==> config.mk <==
export PLATFORM = ihp-sg13g2
export DESIGN_NAME = boot_loader
export DESIGN_NICKNAME = d
export VERILOG_FILES = /design/src/rtl/boot_loader_pkg.sv /design/src/rtl/boot_loader_byte_packer.sv /design/src/rtl/boot_loader.sv
export SDC_FILE = /design/constraint.sdc
export NUM_CORES = 1
export LEC_CHECK = 0
export BUFFER_PORTS_ARGS = -buffer_cell sg13g2_buf_4
export CORE_MARGIN = 20
export CORE_UTILIZATION = 65
export DETAILED_ROUTE_END_ITERATION = 10
export HOLD_SLACK_MARGIN = 0.03
export PLACE_DENSITY = 0.9
export SLEW_MARGIN = 25
export SYNTH_ARGS = -nofsm -noshare
export SYNTH_HDL_FRONTEND = slang
export SYNTH_HIERARCHICAL = 1
export SYNTH_SLANG_ARGS = --single-unit
==> constraint.sdc <==
create_clock -name clk -period 2.9 [get_ports clk]
set_input_delay 0.58 -clock clk [delete_from_list [all_inputs] [get_ports clk]]
set_output_delay 0.58 -clock clk [all_outputs]
set_load 0.01 [all_outputs]
==> src/rtl/boot_loader_pkg.sv <==
// Shared types and constants for the UART boot loader: FSM states,
// error codes and header length.
package boot_loader_pkg;

    localparam int HDR_BYTES = 4;

    typedef enum logic [2:0] {
        READ_SIZE,
        READ_DATA,
        WRITE,
        READ_SUM,
        DONE,
        ERROR
    } state_t;

    typedef enum logic [1:0] {
        ERR_NONE     = 2'd0,
        ERR_OVERSIZE = 2'd1,
        ERR_CHECKSUM = 2'd2
    } err_t;

endpackage

==> src/rtl/boot_loader_byte_packer.sv <==
// Assembles received bytes little-endian into one memory word; flush
// empties the word so unfilled upper lanes of a short last word read zero.
module byte_packer #(
    parameter int DATA_WIDTH = 32
) (
    input  logic                  clk,
    input  logic                  reset,
    input  logic                  push,
    input  logic [7:0]            data_byte,
    input  logic                  flush,
    output logic [DATA_WIDTH-1:0] word,
    output logic                  full
);
    localparam int BYTES = DATA_WIDTH / 8;
    localparam int IDX_W = (BYTES > 1) ? $clog2(BYTES) : 1;

    logic [IDX_W-1:0] idx_reg;

    // full flags the push that completes the word, so the caller can leave
    // its byte-collection state in the same cycle.
    assign full = push && (idx_reg == IDX_W'(BYTES - 1));

    always_ff @(posedge clk or negedge reset) begin
        if (!reset) begin
            idx_reg <= '0;
        end else if (flush) begin
            idx_reg <= '0;
        end else if (push) begin
            idx_reg <= full ? '0 : idx_reg + IDX_W'(1);
        end
    end

    generate
        for (genvar gi = 0; gi < BYTES; gi++) begin : g_lane
            logic [7:0] lane_reg;
            always_ff @(posedge clk or negedge reset) begin
                if (!reset) begin
                    lane_reg <= '0;
                end else if (flush) begin
                    lane_reg <= '0;
                end else if (push && (idx_reg == IDX_W'(gi))) begin
                    lane_reg <= data_byte;
                end
            end
            assign word[8*gi +: 8] = lane_reg;
        end
    endgenerate

endmodule

==> src/rtl/boot_loader.sv <==
// UART boot loader: reads a 4-byte little-endian size header, packs the
// payload into memory words, writes them from BASE_ADDR and checks a trailer sum.
module boot_loader
    import boot_loader_pkg::*;
#(
    parameter int                  DATA_WIDTH  = 32,
    parameter int                  ADDR_WIDTH  = 32,
    parameter logic [ADDR_WIDTH-1:0] BASE_ADDR = '0,
    parameter int                  MAX_BYTES   = 65536,
    parameter int                  CHECKSUM_EN = 1
) (
    input  logic                  clk,
    input  logic                  reset,
    input  logic                  start,
    output logic                  uart_out_valid,
    input  logic [7:0]            uart_out_data,
    input  logic                  uart_out_ready,
    output logic [ADDR_WIDTH-1:0] inst_mem_in_addr,
    output logic [DATA_WIDTH-1:0] inst_mem_in_data,
    output logic                  inst_mem_in_valid,
    input  logic                  inst_mem_in_ready,
    output logic                  completed,
    output logic                  error,
    output logic [1:0]            error_code
);
    localparam int BYTES = DATA_WIDTH / 8;

    state_t                state_reg, state_next;
    err_t                  err_reg, err_next;
    logic                  run_reg;
    logic [1:0]            hdr_cnt_reg, hdr_cnt_next;
    logic [31:0]           size_reg, size_next;
    logic [31:0]           cnt_reg, cnt_next;
    logic [7:0]            sum_reg, sum_next;
    logic [ADDR_WIDTH-1:0] addr_reg, addr_next;
    logic [31:0]           hdr_full;
    logic                  take;
    logic                  push;
    logic                  flush;
    logic                  word_full;
    state_t                after_payload;

    // run_reg keeps the byte request low while reset is held and raises it
    // on the first edge after release.
    assign uart_out_valid    = run_reg && ((state_reg == READ_SIZE) ||
                                           (state_reg == READ_DATA) ||
                                           (state_reg == READ_SUM));
    assign take              = uart_out_valid && uart_out_ready;
    assign inst_mem_in_valid = (state_reg == WRITE);
    assign inst_mem_in_addr  = addr_reg;
    assign completed         = (state_reg == DONE);
    assign error             = (state_reg == ERROR);
    assign error_code        = err_reg;
    assign hdr_full          = {uart_out_data, size_reg[23:0]};
    assign after_payload     = (CHECKSUM_EN != 0) ? READ_SUM : DONE;

    byte_packer #(
        .DATA_WIDTH (DATA_WIDTH)
    ) u_packer (
        .clk       (clk),
        .reset     (reset),
        .push      (push),
        .data_byte (uart_out_data),
        .flush     (flush),
        .word      (inst_mem_in_data),
        .full      (word_full)
    );

    always_ff @(posedge clk or negedge reset) begin
        if (!reset) begin
            state_reg   <= READ_SIZE;
            err_reg     <= ERR_NONE;
            run_reg     <= 1'b0;
            hdr_cnt_reg <= '0;
            size_reg    <= '0;
            cnt_reg     <= '0;
            sum_reg     <= '0;
            addr_reg    <= BASE_ADDR;
        end else begin
            state_reg   <= state_next;
            err_reg     <= err_next;
            run_reg     <= 1'b1;
            hdr_cnt_reg <= hdr_cnt_next;
            size_reg    <= size_next;
            cnt_reg     <= cnt_next;
            sum_reg     <= sum_next;
            addr_reg    <= addr_next;
        end
    end

    always_comb begin
        state_next   = state_reg;
        err_next     = err_reg;
        hdr_cnt_next = hdr_cnt_reg;
        size_next    = size_reg;
        cnt_next     = cnt_reg;
        sum_next     = sum_reg;
        addr_next    = addr_reg;
        push         = 1'b0;
        flush        = 1'b0;
        case (state_reg)
            READ_SIZE: begin
                if (take) begin
                    size_next[8*hdr_cnt_reg +: 8] = uart_out_data;
                    hdr_cnt_next = hdr_cnt_reg + 2'd1;
                    if (hdr_cnt_reg == 2'(HDR_BYTES - 1)) begin
                        if (hdr_full == 32'd0) begin
                            state_next = after_payload;
                        end else if (hdr_full > 32'(MAX_BYTES)) begin
                            state_next = ERROR;
                            err_next   = ERR_OVERSIZE;
                        end else begin
                            state_next = READ_DATA;
                        end
                    end
                end
            end
            READ_DATA: begin
                if (take) begin
                    push     = 1'b1;
                    sum_next = sum_reg + uart_out_data;
                    cnt_next = cnt_reg + 32'd1;
                    if (word_full || (cnt_next == size_reg)) begin
                        state_next = WRITE;
                    end
                end
            end
            WRITE: begin
                if (inst_mem_in_ready) begin
                    flush      = 1'b1;
                    addr_next  = addr_reg + ADDR_WIDTH'(BYTES);
                    state_next = (cnt_reg == size_reg) ? after_payload : READ_DATA;
                end
            end
            READ_SUM: begin
                if (take) begin
                    if (uart_out_data == sum_reg) begin
                        state_next = DONE;
                    end else begin
                        state_next = ERROR;
                        err_next   = ERR_CHECKSUM;
                    end
                end
            end
            DONE, ERROR: begin
                if (start) begin
                    state_next   = READ_SIZE;
                    err_next     = ERR_NONE;
                    hdr_cnt_next = '0;
                    size_next    = '0;
                    cnt_next     = '0;
                    sum_next     = '0;
                    addr_next    = BASE_ADDR;
                    flush        = 1'b1;
                end
            end
            default: state_next = READ_SIZE;
        endcase
    end

endmodule

# After elaboration in Yosys (flattened, before gate mapping)
# Cells that the tools add are included.
[classes] n_shift=2 order_cmp=1 n_reduce_logical=27 muxes=49 eq_ne=22 n_addsub=6
[ops] op="$pmux 32 s2" count=3
[ops] op="$mux 32" count=4
[ops] op="$mux 8" count=10
[ops] op="$eq 32x32->1" count=2
[ops] op="$neg 5->34" count=1
[ops] op="$shift 8x34->32 const A" count=1
[ops] op="$shiftx 8x34->32" count=1
[ops] op="$add 32x1->32 const B" count=1
[ops] op="$add 32x3->32 const B" count=1
[ops] op="$bwmux 32" count=1
[ops] op="$gt 32x17->1 const B" count=1
[ops] op="$logic_not 32->1" count=1
[ops] op="$mux 3" count=9
[ops] op="$mux 2" count=12
[ops] op="$pmux 8 s2" count=1
[ops] op="$reduce_bool 2->1" count=8
[ops] op="$pmux 3 s5" count=1
[ops] op="$ne 2x2->1 const B" count=6
[ops] op="$reduce_and 3->1" count=3
[ops] op="$add 8x8->8" count=1
[ops] op="$eq 8x8->1" count=1
[ops] op="$ne 2x1->1 const B" count=4
[ops] op="$reduce_and 8->1" count=1
[ops] op="$reduce_and 7->1" count=1
[ops] op="other kinds (16)" count=32
[word_totals] wordCells=120 ff_bits=146 input_bits=13 output_inout_bits=70

# Longest topological paths before layout
# Gate-level depths: netlist of the first run.
[logic_depth] ltp_word=12 ltp_mapped=15 depth_no_buf=10

# Cells and area by module
# The synthesis of the first run kept the hierarchy.
[by_module_without_submodules] module="boot_loader" cells_each=899 n_inst=1 area_per_inst_um2=13011.9 seq_area_each_um2=5388.8
[by_module_without_submodules] module="byte_packer" cells_each=133 n_inst=1 area_per_inst_um2=2765.1 seq_area_each_um2=1665.6

# Least setup slack after synthesis of the first run
# Ideal clock, no wire load.
[synth_timing] path_type="in2reg" from="input port uart_out_data[0]" to="register sum_reg[7]" setup_time_ns=0.125 path_buffers=1 stages=9 path_slack_ns=1.082 t_arrival_ns=1.694 cell_sequence="buf_1 -> a21o_1 -> a221oi_1 -> o21ai_1 -> a21o_1 -> and2_1 -> mux2_1 -> a221oi_1 -> o21ai_1"
[synth_via] elab_chain_cells=3
[synth_lines] element="start: declaration" line="boot_loader.sv:16" text="input logic [7:0] uart_out_data,"
[synth_lines] element="$add 8x8->8" line="boot_loader.sv:121" text="sum_next = sum_reg + uart_out_data;"
[synth_lines] element="$mux 8" line="boot_loader.sv:119" text="if (take) begin"
[synth_lines] element="$pmux 8 s2" line="boot_loader.sv:101" text="case (state_reg)"
[synth_lines] element="end signal: assignment" line="boot_loader.sv:86" text="sum_reg <= sum_next;"
[synth_lines] element="end: declaration" line="boot_loader.sv:34" text="logic [7:0] sum_reg, sum_next;"
# Every way passes these cells. The select of a mux whose other input is x is not followed.
# A chain may end at the register's enable or synchronous reset.

# Worst setup path in the final report of the first run
[layout_timing] from="register cnt_reg[8]" to="register state_reg[0]"
[layout_via] elab_chain_cells=5
[layout_lines] element="start: declaration" line="boot_loader.sv:33" text="logic [31:0] cnt_reg, cnt_next;"
[layout_lines] element="start signal: assignment" line="boot_loader.sv:85" text="cnt_reg <= cnt_next;"
[layout_lines] element="$add 32x1->32" line="boot_loader.sv:122" text="cnt_next = cnt_reg + 32'd1;"
[layout_lines] element="$eq 32x32->1" line="boot_loader.sv:123" text="if (word_full || (cnt_next == size_reg)) begin"
[layout_lines] element="$logic_or 1x1->1" line="boot_loader.sv:123"
[layout_lines] element="$ne 2x1->1 (no line)"
[layout_lines] element="$reduce_and 7->1 (no line)"
[layout_lines] element="end signal: assignment" line="boot_loader.sv:80" text="state_reg <= state_next;"
[layout_lines] element="end: declaration" line="boot_loader.sv:28" text="state_t state_reg, state_next;"
# Every way passes these cells.

==> results of run 1 <==
placed cells by master, fill, tap and decap left out, drive strengths merged, types with 10 or more instances in the layout:
cell / count
a21o: 10
a21oi: 53
a22oi: 27
and2: 25
buf: 205
dfrbpq: 144
inv: 73
mux2: 34
nand2: 89
nand2b: 18
nand3: 51
nand4: 25
nor2: 94
nor2b: 53
nor3: 30
nor4: 19
o21ai: 86
xnor2: 39
xor2: 45
final timing paths:
check | startpoint | end | cells past startpoint
worst min register to register | size_reg[31] | size_reg[31] | 2
min in group asynchronous | reset | u_packer/g_lane[2].lane_reg[5] | 1
max in group asynchronous | reset | inst_mem_in_addr[4] | 4
worst min-delay path | size_reg[31] | size_reg[31] | 2
worst max register to register | cnt_reg[8] | state_reg[0] | 8
worst max-delay path | cnt_reg[8] | state_reg[0] | 8
through the flow:
step | std cells | setup slack, ps | total power, mW | hold slack (ps) | instance area [um2]
2_1_floorplan | 1033 | 1080 | 4.48 | 275 | 15800
3_3_place_gp | 1096 | 955 | 4.99 | 281 | 16600
3_5_place_dp | 1096 | 835 | 5.06 | 277 | 16600
4_1_cts | 1161 | 830 | 7.49 | 302 | 18200
5_1_grt | 1161 | 719 | 7.79 | 318 | 18200
6_report | 1161 | 816 | 7.52 | 300 | 18200
Yosys cell counts:
| master | number |
|---|---|
| dfrbpq_1 | 144 |
| buf_8 | 7 |
| xnor2_1 | 39 |
| and3_1 | 7 |
| tiehi | 1 |
| nor4_2 | 5 |
| or2_1 | 6 |
| nor2b_1 | 50 |
| nand3_1 | 51 |
| nor2b_2 | 3 |
| nand2_1 | 87 |
| or3_1 | 3 |
| or4_2 | 1 |
| a21oi_2 | 2 |
| buf_2 | 22 |
| a21o_1 | 10 |
| nor2_1 | 93 |
| buf_1 | 58 |
| nand3b_1 | 4 |
| nand2_2 | 2 |
| inv_2 | 3 |
| mux2_1 | 34 |
| a221oi_1 | 8 |
| and4_1 | 9 |
| buf_4 | 6 |
| a22oi_1 | 27 |
| nor3_2 | 1 |
| nand4_1 | 25 |
| nand2b_1 | 18 |
| a21oi_1 | 51 |
| nor3_1 | 29 |
| and2_1 | 25 |
| xor2_1 | 45 |
| inv_1 | 54 |
| tielo | 1 |
| nor2_2 | 1 |
| nor4_1 | 14 |
| o21ai_1 | 86 |
cells by family (layout without fill, tap and decap cells):
kind of cell,count (synthesis),count (layout),synth area share
xor+xnor,84,84,0.0773
mux,34,34,0.0391
flops,144,144,0.447
simple gates,434,434,0.246
other cells,2,3,0.000920
compound gates,184,184,0.115
buf+inv,150,278,0.0753
layout make-up:
type	instances	share of cell area
clock buffer	49	0.0826
clock inverter	16	0.00478
inverter	57	0.0173
multi-input combinational	736	0.413
sequential	144	0.387
tie	3	0.00120
timing repair buffer	156	0.0941
per-layer routing:
metal / track usage / vias to the layer above / routed length, um / part of all wire
Metal2: 0.315 / 3683 / 17600 / 0.50
Metal1: - / 3838 / - / -
Metal3: 0.183 / 477 / 14900 / 0.42
Metal4: 0.00115 / 16 / 2490 / 0.071
Metal5: 0 / - / 150 / 0.0043
power breakdown:
group | internal, mW | switching, mW
combinational | 0.725 | 0.894
sequential | 3.23 | 0.286
clock | 1.65 | 0.743
worst max-delay path, delay by kind of cell, from the launching register on:
kind / cells / cell delay (ps)
AOI/OAI and AO/OA: 3 / 400
DFF: 1 / 250
and+or+nand+nor: 5 / 1330
==> out/results.tsv, run 1 <==
stage	metric	value	unit
job	MaxCap Viol Count	0	
yosys	YS warnings	4	
yosys	Unique masters post-synth	38	
layout	# nets final	1160	
global_routing	initial antenna violation count	0	
timing	Final Hold Fails	0	
clock_network	Clock Sinks	144	
timing	RSZ-0062 raised after global routing	false	
layout	share of cells above drive strength 1	0.127	
layout	Area growth syn-to-layout	15.5	%
yosys	Post-Syn Instances	1032	
global_routing	first-pass GRT wire length	54.0	mm
placed_design	RePlAce Congestion	0.547	
timing	Slew Limit Fails	0	
floorplan	Die W	196	um
floorplan	Rows	40	
setup_path	Crit Path Max Fanout	8	
global_routing	Remaining Overflow, GRT	0	
clock_network	Worst-Skew Late Latency	370	ps
run_status	outcome	finished, violations left	
setup_path	data arrival time of the worst path	2340	ps
run_status	failing checks	max-fanout violations	
setup_path	worst path cell trace	nand3_1, or4_2, nor3_1, o21ai_1, a221oi_1, and4_1, a21oi_2, or3_1	
timing	max frequency	0.480	GHz
timing	Worst-Margin Slew	440	ps
yosys	synth top area cells	dfrbpq_1 (45%), o21ai_1 (4.9%), nor2_1 (4.3%)	
routing	routed vias/inst	6.90	
timing	Final setup viols	0	
setup_path	critical path data required time	3150	ps
setup_path	setup slack, reg-to-reg	820	ps
global_routing	number of global-route vias before repair	7673	
routing	antenna-violating nets left	0	
power	VDD IR max	0.00981	V
floorplan	tap cells	0	
timing	Max-slew headroom	0.824	
yosys	Post-Syn Area	15800	um2
floorplan	core area	23500	um2
yosys	sequential-to-total area share from yosys stat	0.447	
clock_network	CTS root buf	buf_8	
global_routing	Tot GR Track Use	0.121	
placed_design	Post-DP HPWL	25.0	mm
clock_network	TritonCTS clock tree	built	
layout	Util after Layout	0.775	
timing	minimum clock period	2080	ps
setup_path	Critical Path Slowest Stage Cell	or4_2	
routing	1st-pass router iterations	4	
timing	max-fanout violation count	1	
layout	Antenna diodes	0	
yosys	Syn Area/Cell	15.3	um2
clock_network	Bufs on Longest Clock Path	3	
yosys	top cell type's share of synthesized area	0.447	
placed_design	port bufs	80	
clock_network	Clock transition at path regs	30	ps
clock_network	Post-CTS Setup Repair Bufs	0	
setup_path	crit end category	flop	
clock_network	Num CTS Buffers	49	
global_routing	pin count of the biggest net entering global routing	17	
clock_network	H-tree lvl count	5	
layout	register area	7050	um2
routing	initial DRC count	566	
floorplan	Initial Utilization	0.671	
setup_path	Max stage delay on crit path	400	ps
power	leakage dissipation	477	nW
worst_hold_path	worst hold path class	reg -> reg	
yosys	top cell type by total area after synthesis	dfrbpq_1	
layout	multi-input logic area	7520	um2
power	P per Cell Area	413	nW/um2
floorplan	# IOs	83	
floorplan	Die ar.	38300	um2
yosys	#FFs+latches synth	144	
routing	Routed WL per cell	30.3	um
timing	TNS Setup	0	ps
routing	final WL	35.2	mm
setup_path	CP Launch Type	flop	
setup_path	critical path class	reg -> reg	
clock_network	post-CTS sizing	0	
floorplan	Die Ht	196	um
timing	Final Cycle Share	0.719	
timing	Setup Skew	5.30	ps
routing	via count	8014	
layout	fillers	912	
clock_network	CTS Hold Buffers Added	0	
routing	DR DRC count	0	
(Power assumes the default switching activity.)
==> inputs of run 2 (changes only) <==
--- a/config.mk
+++ b/config.mk
@@ -7,10 +7,10 @@
 export LEC_CHECK = 0
 export BUFFER_PORTS_ARGS = -buffer_cell sg13g2_buf_4
 export CORE_MARGIN = 20
-export CORE_UTILIZATION = 65
+export CORE_UTILIZATION = 54
 export DETAILED_ROUTE_END_ITERATION = 10
 export HOLD_SLACK_MARGIN = 0.03
-export PLACE_DENSITY = 0.9
+export PLACE_DENSITY = 0.8
 export SLEW_MARGIN = 25
 export SYNTH_ARGS = -nofsm -noshare
 export SYNTH_HDL_FRONTEND = slang
==> constraint.sdc (replaced) <==
create_clock -name clk -period 1.78 [get_ports clk]
set_input_delay 0.356 -clock clk [delete_from_list [all_inputs] [get_ports clk]]
set_output_delay 0.356 -clock clk [all_outputs]
set_load 0.01 [all_outputs]
==> out/results.tsv, run 2 (synthesis results as in run 1) <==
stage	metric	value	unit	change
clock_network	Num CTS Buffers	49		unchanged
global_routing	first-pass GRT wire length	51.4	mm	was 54.0 mm
layout	register area	7050	um2	unchanged
timing	max frequency	0.580	GHz	was 0.480 GHz
global_routing	Remaining Overflow, GRT	0		unchanged
timing	Slew Limit Fails	0		unchanged
floorplan	Die Ht	211	um	was 196 um
power	VDD IR max	0.0188	V	was 0.00981 V
worst_hold_path	worst hold path class	in -> reg		was reg -> reg
timing	max-fanout violation count	1		unchanged
global_routing	pin count of the biggest net entering global routing	17		unchanged
placed_design	port bufs	80		unchanged
power	Comb pwr share	0.213		was 0.215
placed_design	Placement Setup Slack	-49.4	ps	was 835 ps
setup_path	crit end category	flop		unchanged
power	switch share	0.244		was 0.256
routing	final WL	32.6	mm	was 35.2 mm
worst_hold_path	hold path cells	3		was 2
layout	fillers	1400		was 912
routing	via count	7833		was 8014
floorplan	# IOs	83		unchanged
routing	DR DRC count	0		unchanged
setup_path	CP Launch Type	flop		unchanged
setup_path	R2R depth	9		was 8
placed_design	Post-DP HPWL	24.9	mm	was 25.0 mm
run_status	outcome	finished, violations left		unchanged
setup_path	FF-to-FF End	state_reg[0]		unchanged
clock_network	Worst-Skew Late Latency	370	ps	about the same
placed_design	RePlAce Congestion	0.536		was 0.547
layout	Antenna diodes	0		unchanged
global_routing	initial antenna violation count	0		unchanged
run_status	failing checks	max-fanout violations		unchanged
floorplan	Initial Utilization	0.557		was 0.671
routing	Routed WL per cell	26.9	um	was 30.3 um
setup_path	Worst Setup SP	cnt_reg[17]		was cnt_reg[8]
layout	most frequent cells in the layout	dfrbpq_1 (144), buf_1 (115), nor2_1 (93)		was dfrbpq_1 (144), nor2_1 (93), nand2_1 (87)
timing	Max-slew headroom	0.841		was 0.824
clock_network	Clock Sinks	144		unchanged
setup_path	setup slack, reg-to-reg	60	ps	was 820 ps
layout	Area growth syn-to-layout	18.1	%	was 15.5%
setup_path	critical path data required time	2030	ps	was 3150 ps
timing	final setup margin	56.9	ps	was 816 ps
layout	most common cell after layout, fill and taps aside	dfrbpq_1		unchanged
setup_path	critical path class	reg -> reg		unchanged
floorplan	Die W	211	um	was 196 um
setup_path	reg-to-reg startpoint	cnt_reg[17]		was cnt_reg[8]
routing	initial DRC count	498		was 566
power	Seq pwr share	0.469		was 0.467
global_routing	Tot GR Track Use	0.0976		was 0.121
routing	antenna-violating nets left	0		unchanged
timing	Min Hold Slack	188	ps	was 300 ps
job	MaxCap Viol Count	0		unchanged
routing	1st-pass router iterations	5		was 4
layout	Util after Layout	0.657		was 0.775
clock_network	H-tree lvl count	5		unchanged
timing	Final Cycle Share	0.968		was 0.719
timing	Final setup viols	0		unchanged
layout	# nets final	1208		was 1160
power	leakage dissipation	729	nW	was 477 nW
setup_path	data arrival time of the worst path	1970	ps	was 2340 ps
timing	Setup Skew	5.92	ps	was 5.30 ps
timing	TNS Setup	0	ps	unchanged
timing	minimum clock period	1720	ps	was 2080 ps
layout	multi-input logic area	7540	um2	was 7520 um2
timing	Worst-Margin Slew	398	ps	was 440 ps
clock_network	CTS Hold Buffers Added	0		unchanged
floorplan	core area	28300	um2	was 23500 um2
routing	routed vias/inst	6.48		was 6.90
timing	RSZ-0062 raised after global routing	false		unchanged
worst_hold_path	Worst Hold Launch	uart_out_data[3]		was size_reg[31]
clock_network	Bufs on Longest Clock Path	3		unchanged
setup_path	Crit Path Max Fanout	7		was 8
power	P per Cell Area	651	nW/um2	was 413 nW/um2
clock_network	Clock transition at path regs	30	ps	about the same
timing	Final Hold Fails	0		unchanged
floorplan	Rows	44		was 40
layout	share of cells above drive strength 1	0.133		was 0.127
clock_network	CTS root buf	buf_8		unchanged
worst_hold_path	WHS Endpoint	u_packer/g_lane[3].lane_reg[3]		was size_reg[31]
clock_network	TritonCTS clock tree	built		unchanged
floorplan	Die ar.	44500	um2	was 38300 um2
power	Power Internal	9.16	mW	was 5.60 mW
floorplan	tap cells	0		unchanged
global_routing	number of global-route vias before repair	7788		was 7673
power	Clk pwr share	0.319		was 0.318
power	switching power	2.96	mW	was 1.92 mW
run 2: per-layer routing:
metal | global-route usage | routed length (um)
Metal3 | 0.154 | 14300
Metal4 | 0.00179 | 1650
Metal5 | 0 | 101
Metal2 | 0.245 | 16500
run 2: final cells by class:
| cell class | count | share of cell area |
|---|---|---|
| Clock buffer | 49 | 0.0807 |
| Clock inverter | 16 | 0.00468 |
| Inverter | 57 | 0.0169 |
| Multi-Input combinational cell | 736 | 0.405 |
| Sequential cell | 144 | 0.379 |
| Tie cell | 3 | 0.00117 |
| Timing Repair Buffer | 204 | 0.113 |
run 2: power by group through the flow:
stage                     clock network, mW  logic, mW  registers (mW)
after floorplan                           0       1.77            5.52
after global placement                    0       2.48            5.70
after detailed placement                  0       2.54            5.70
after CTS                              3.88       2.56            5.68
after global routing                   4.04       2.83            5.74
final                                  3.86       2.58            5.68
run 2: how the worst max path moves through the flow:
stage                     cells past startpoint  slack (ps)                    to
final                                         9          60          state_reg[0]
after global routing                          8           4  inst_mem_in_addr[31]
after CTS                                     5          20                 error
after detailed placement                      8         -50          state_reg[0]
after global placement                        8          30          state_reg[0]
after floorplan                              11          90          state_reg[0]
run 2: what timing repair did:
item,4_1_cts,5_1_grt
hold endpoints to repair,0,0
pin swaps,0,6
resized for setup,1,5
setup endpoints to repair,2,7
setup buffers,0,5
run 2: worst max-delay path: stages, from the launching register on:
cell and delay (ps):
dfrbpq_1 230, nand3_1 100, buf_4 100, or4_2 300, o21ai_1 150, mux2_1 190, a221oi_1 140, nor2b_2 180
a21oi_2 70, or3_1 140
run 2: per-stage QoR:
stage / std cells / instance area, um2 / power (mW)
global placement: 1139 / 17000 / 8.18
CTS: 1204 / 18600 / 12.1
finish: 1209 / 18600 / 12.1
detailed placement: 1139 / 17000 / 8.24
global route: 1209 / 18600 / 12.6
floorplan: 1033 / 15800 / 7.30
==> inputs of run 3 (changes only) <==
--- a/config.mk
+++ b/config.mk
@@ -5,12 +5,13 @@
 export SDC_FILE = /design/constraint.sdc
 export NUM_CORES = 1
 export LEC_CHECK = 0
-export BUFFER_PORTS_ARGS = -buffer_cell sg13g2_buf_4
+export BUFFER_PORTS_ARGS = -buffer_cell sg13g2_buf_2
 export CORE_MARGIN = 20
 export CORE_UTILIZATION = 54
 export DETAILED_ROUTE_END_ITERATION = 10
 export HOLD_SLACK_MARGIN = 0.03
 export PLACE_DENSITY = 0.8
+export REMOVE_ABC_BUFFERS = 1
 export SLEW_MARGIN = 25
 export SYNTH_ARGS = -nofsm -noshare
 export SYNTH_HDL_FRONTEND = slang
==> out/results.tsv, run 3 (synthesis results as in run 1) <==
stage	metric	value	unit	change
run_status	outcome	finished, violations left		unchanged
run_status	failing checks	max-fanout violations		unchanged
layout	most frequent cells in the layout	dfrbpq_1 (138), buf_1 (108), nor2_1 (93), buf_2 (93), nand2_1 (87)		was dfrbpq_1 (144), buf_1 (115), nor2_1 (93)
timing	Min Hold Slack	232	ps	was 188 ps
floorplan	Rows	44		unchanged
job	MaxCap Viol Count	0		unchanged
routing	DR DRC count	0		unchanged
setup_path	CP delay by family, top	simple AND/OR/NAND/NOR gates		unchanged
power	VDD IR max	0.0109	V	was 0.0188 V
clock_network	Num CTS Buffers	49		unchanged
clock_network	Clock transition at path regs	30	ps	about the same
global_routing	initial antenna violation count	0		unchanged
setup_path	crit end category	flop		unchanged
routing	via count	7750		was 7833
floorplan	tap cells	0		unchanged
timing	TNS Setup	0	ps	unchanged
routing	Metal3 WL	14.0	mm	was 14.3 mm
timing	Final Cycle Share	0.965		was 0.968
placed_design	port bufs	80		unchanged
routing	initial DRC count	561		was 498
global_routing	Remaining Overflow, GRT	0		unchanged
layout	most common cell after layout, fill and taps aside	dfrbpq_1		unchanged
placed_design	Placement Setup Slack	45.1	ps	was -49.4 ps
timing	max-fanout violation count	1		unchanged
clock_network	Clock Sinks	144		unchanged
timing	minimum clock period	1720	ps	about the same
layout	share of cells above drive strength 1	0.143		was 0.133
timing	Max-slew headroom	0.843		was 0.841
routing	1st-pass router iterations	6		was 5
floorplan	Die W	211	um	unchanged
layout	Antenna diodes	0		unchanged
floorplan	core area	28300	um2	unchanged
setup_path	critical path class	reg -> reg		unchanged
layout	Area growth syn-to-layout	15.3	%	was 18.1%
clock_network	CTS Hold Buffers Added	0		unchanged
worst_hold_path	worst hold path class	in -> reg		unchanged
timing	Final Hold Fails	0		unchanged
setup_path	data arrival time of the worst path	1960	ps	was 1970 ps
routing	Routed WL per cell	26.8	um	was 26.9 um
routing	antenna-violating nets left	0		unchanged
routing	WL Metal2	16.6	mm	was 16.5 mm
timing	max frequency	0.582	GHz	was 0.580 GHz
clock_network	Worst-Skew Late Latency	370	ps	about the same
placed_design	Post-DP HPWL	24.7	mm	was 24.9 mm
clock_network	H-tree lvl count	5		unchanged
setup_path	worst path cell trace	nand3_1, buf_2, nor4_2, buf_2, and2_1, mux2_1, a22oi_1, and4_2, a21oi_2, or3_1		was nand3_1, buf_4, or4_2, o21ai_1, mux2_1, a221oi_1, nor2b_2, a21oi_2, or3_1
setup_path	CP Launch Type	flop		unchanged
floorplan	Die ar.	44500	um2	unchanged
setup_path	critical path data required time	2030	ps	about the same
setup_path	Max stage delay on crit path	220	ps	was 300 ps
timing	Setup Skew	3.40	ps	was 5.92 ps
floorplan	Die Ht	211	um	unchanged
placed_design	RePlAce Congestion	0.567		was 0.536
timing	RSZ-0062 raised after global routing	true		was false
clock_network	TritonCTS clock tree	built		unchanged
timing	Final setup viols	0		unchanged
clock_network	Bufs on Longest Clock Path	3		unchanged
setup_path	most used cell, CP	buf_2		
timing	final setup margin	63.1	ps	was 56.9 ps
routing	final WL	32.4	mm	was 32.6 mm
layout	Util after Layout	0.642		was 0.657
floorplan	# IOs	83		unchanged
timing	Worst-Margin Slew	394	ps	was 398 ps
power	P per Cell Area	660	nW/um2	was 651 nW/um2
setup_path	Worst Path Buf+Inv	2		was 1
layout	# nets final	1207		was 1208
global_routing	first-pass GRT wire length	51.1	mm	was 51.4 mm
global_routing	pin count of the biggest net entering global routing	17		unchanged
global_routing	Tot GR Track Use	0.0970		was 0.0976
global_routing	number of global-route vias before repair	7673		was 7788
setup_path	Critical Path Slowest Stage Cell	and4_2		was or4_2
timing	Slew Limit Fails	0		unchanged
clock_network	CTS root buf	buf_8		unchanged
setup_path	Crit Path Max Fanout	6		was 7
routing	routed vias/inst	6.42		was 6.48
power	leakage dissipation	745	nW	was 729 nW
floorplan	Initial Utilization	0.557		unchanged
routing	Metal4 WL post-DR	1.72	mm	was 1.65 mm
[run 3: changes by cell type in the layout (fill, tap and decap cells not counted), sizes merged]
cell,change
buf,-1
[run 3: worst reg2reg max path, stage by stage (launching register included)]
cell and delay (ps):
dfrbpq_2 200, nand3_1 130, buf_2 130, nor4_2 180, buf_2 150, and2_1 120
mux2_1 170, a22oi_1 90, and4_2 220, a21oi_2 70, or3_1 150
[run 3: routing by layer]
layer / up-vias / share of wire / global-route usage
Metal2: 3513 / 0.51 / 0.243
Metal1: 3923 / - / -
Metal3: 296 / 0.43 / 0.151
Metal5: - / 0.0020 / 0
Metal4: 18 / 0.053 / 0.00456
[run 3: layout make-up]
cell class	count	area (um2)
sequential	144	7070
fill	1423	10100
timing repair buffer	203	1660
tie	3	21.8
inverter	57	316
clock inverter	16	87.1
clock buffer	49	1500
multi-input combinational	736	7540
[run 3: timing repair]
| action | in CTS | in global routing |
|---|---|---|
| setup endpoints to repair | 0 | 3 |
| gates resized for setup | 0 | 17 |
| setup buffers | 0 | 8 |
[run 3: path summary, 6_finish.rpt]
kind	from	to	slack, ps	cells past startpoint
max in group asynchronous	reset	u_packer/g_lane[3].lane_reg[2]	1010	4
worst max-delay path	cnt_reg[17]	state_reg[0]	60	10
worst min-delay path	uart_out_data[5]	u_packer/g_lane[3].lane_reg[5]	230	3
worst min register to register	error_code[0]	error_code[0]	290	2
worst max register to register	cnt_reg[17]	state_reg[0]	60	10
min in group asynchronous	reset	cnt_reg[1]	270	1
[run 3: power breakdown]
| group | total (mW) | switching, mW | internal, mW |
|---|---|---|---|
| Combinational | 2.45 | 1.36 | 1.09 |
| Clock | 3.87 | 1.18 | 2.69 |
| Sequential | 5.68 | 0.424 | 5.26 |
[run 3: per-stage QoR]
step / power (mW) / area, um2 / std cells
CTS: 12.0 / 18100 / 1200
detailed placement: 8.10 / 16500 / 1135
floorplan: 7.16 / 14900 / 940
global route: 12.5 / 18200 / 1208
finish: 12.0 / 18200 / 1208
global placement: 8.03 / 16500 / 1135
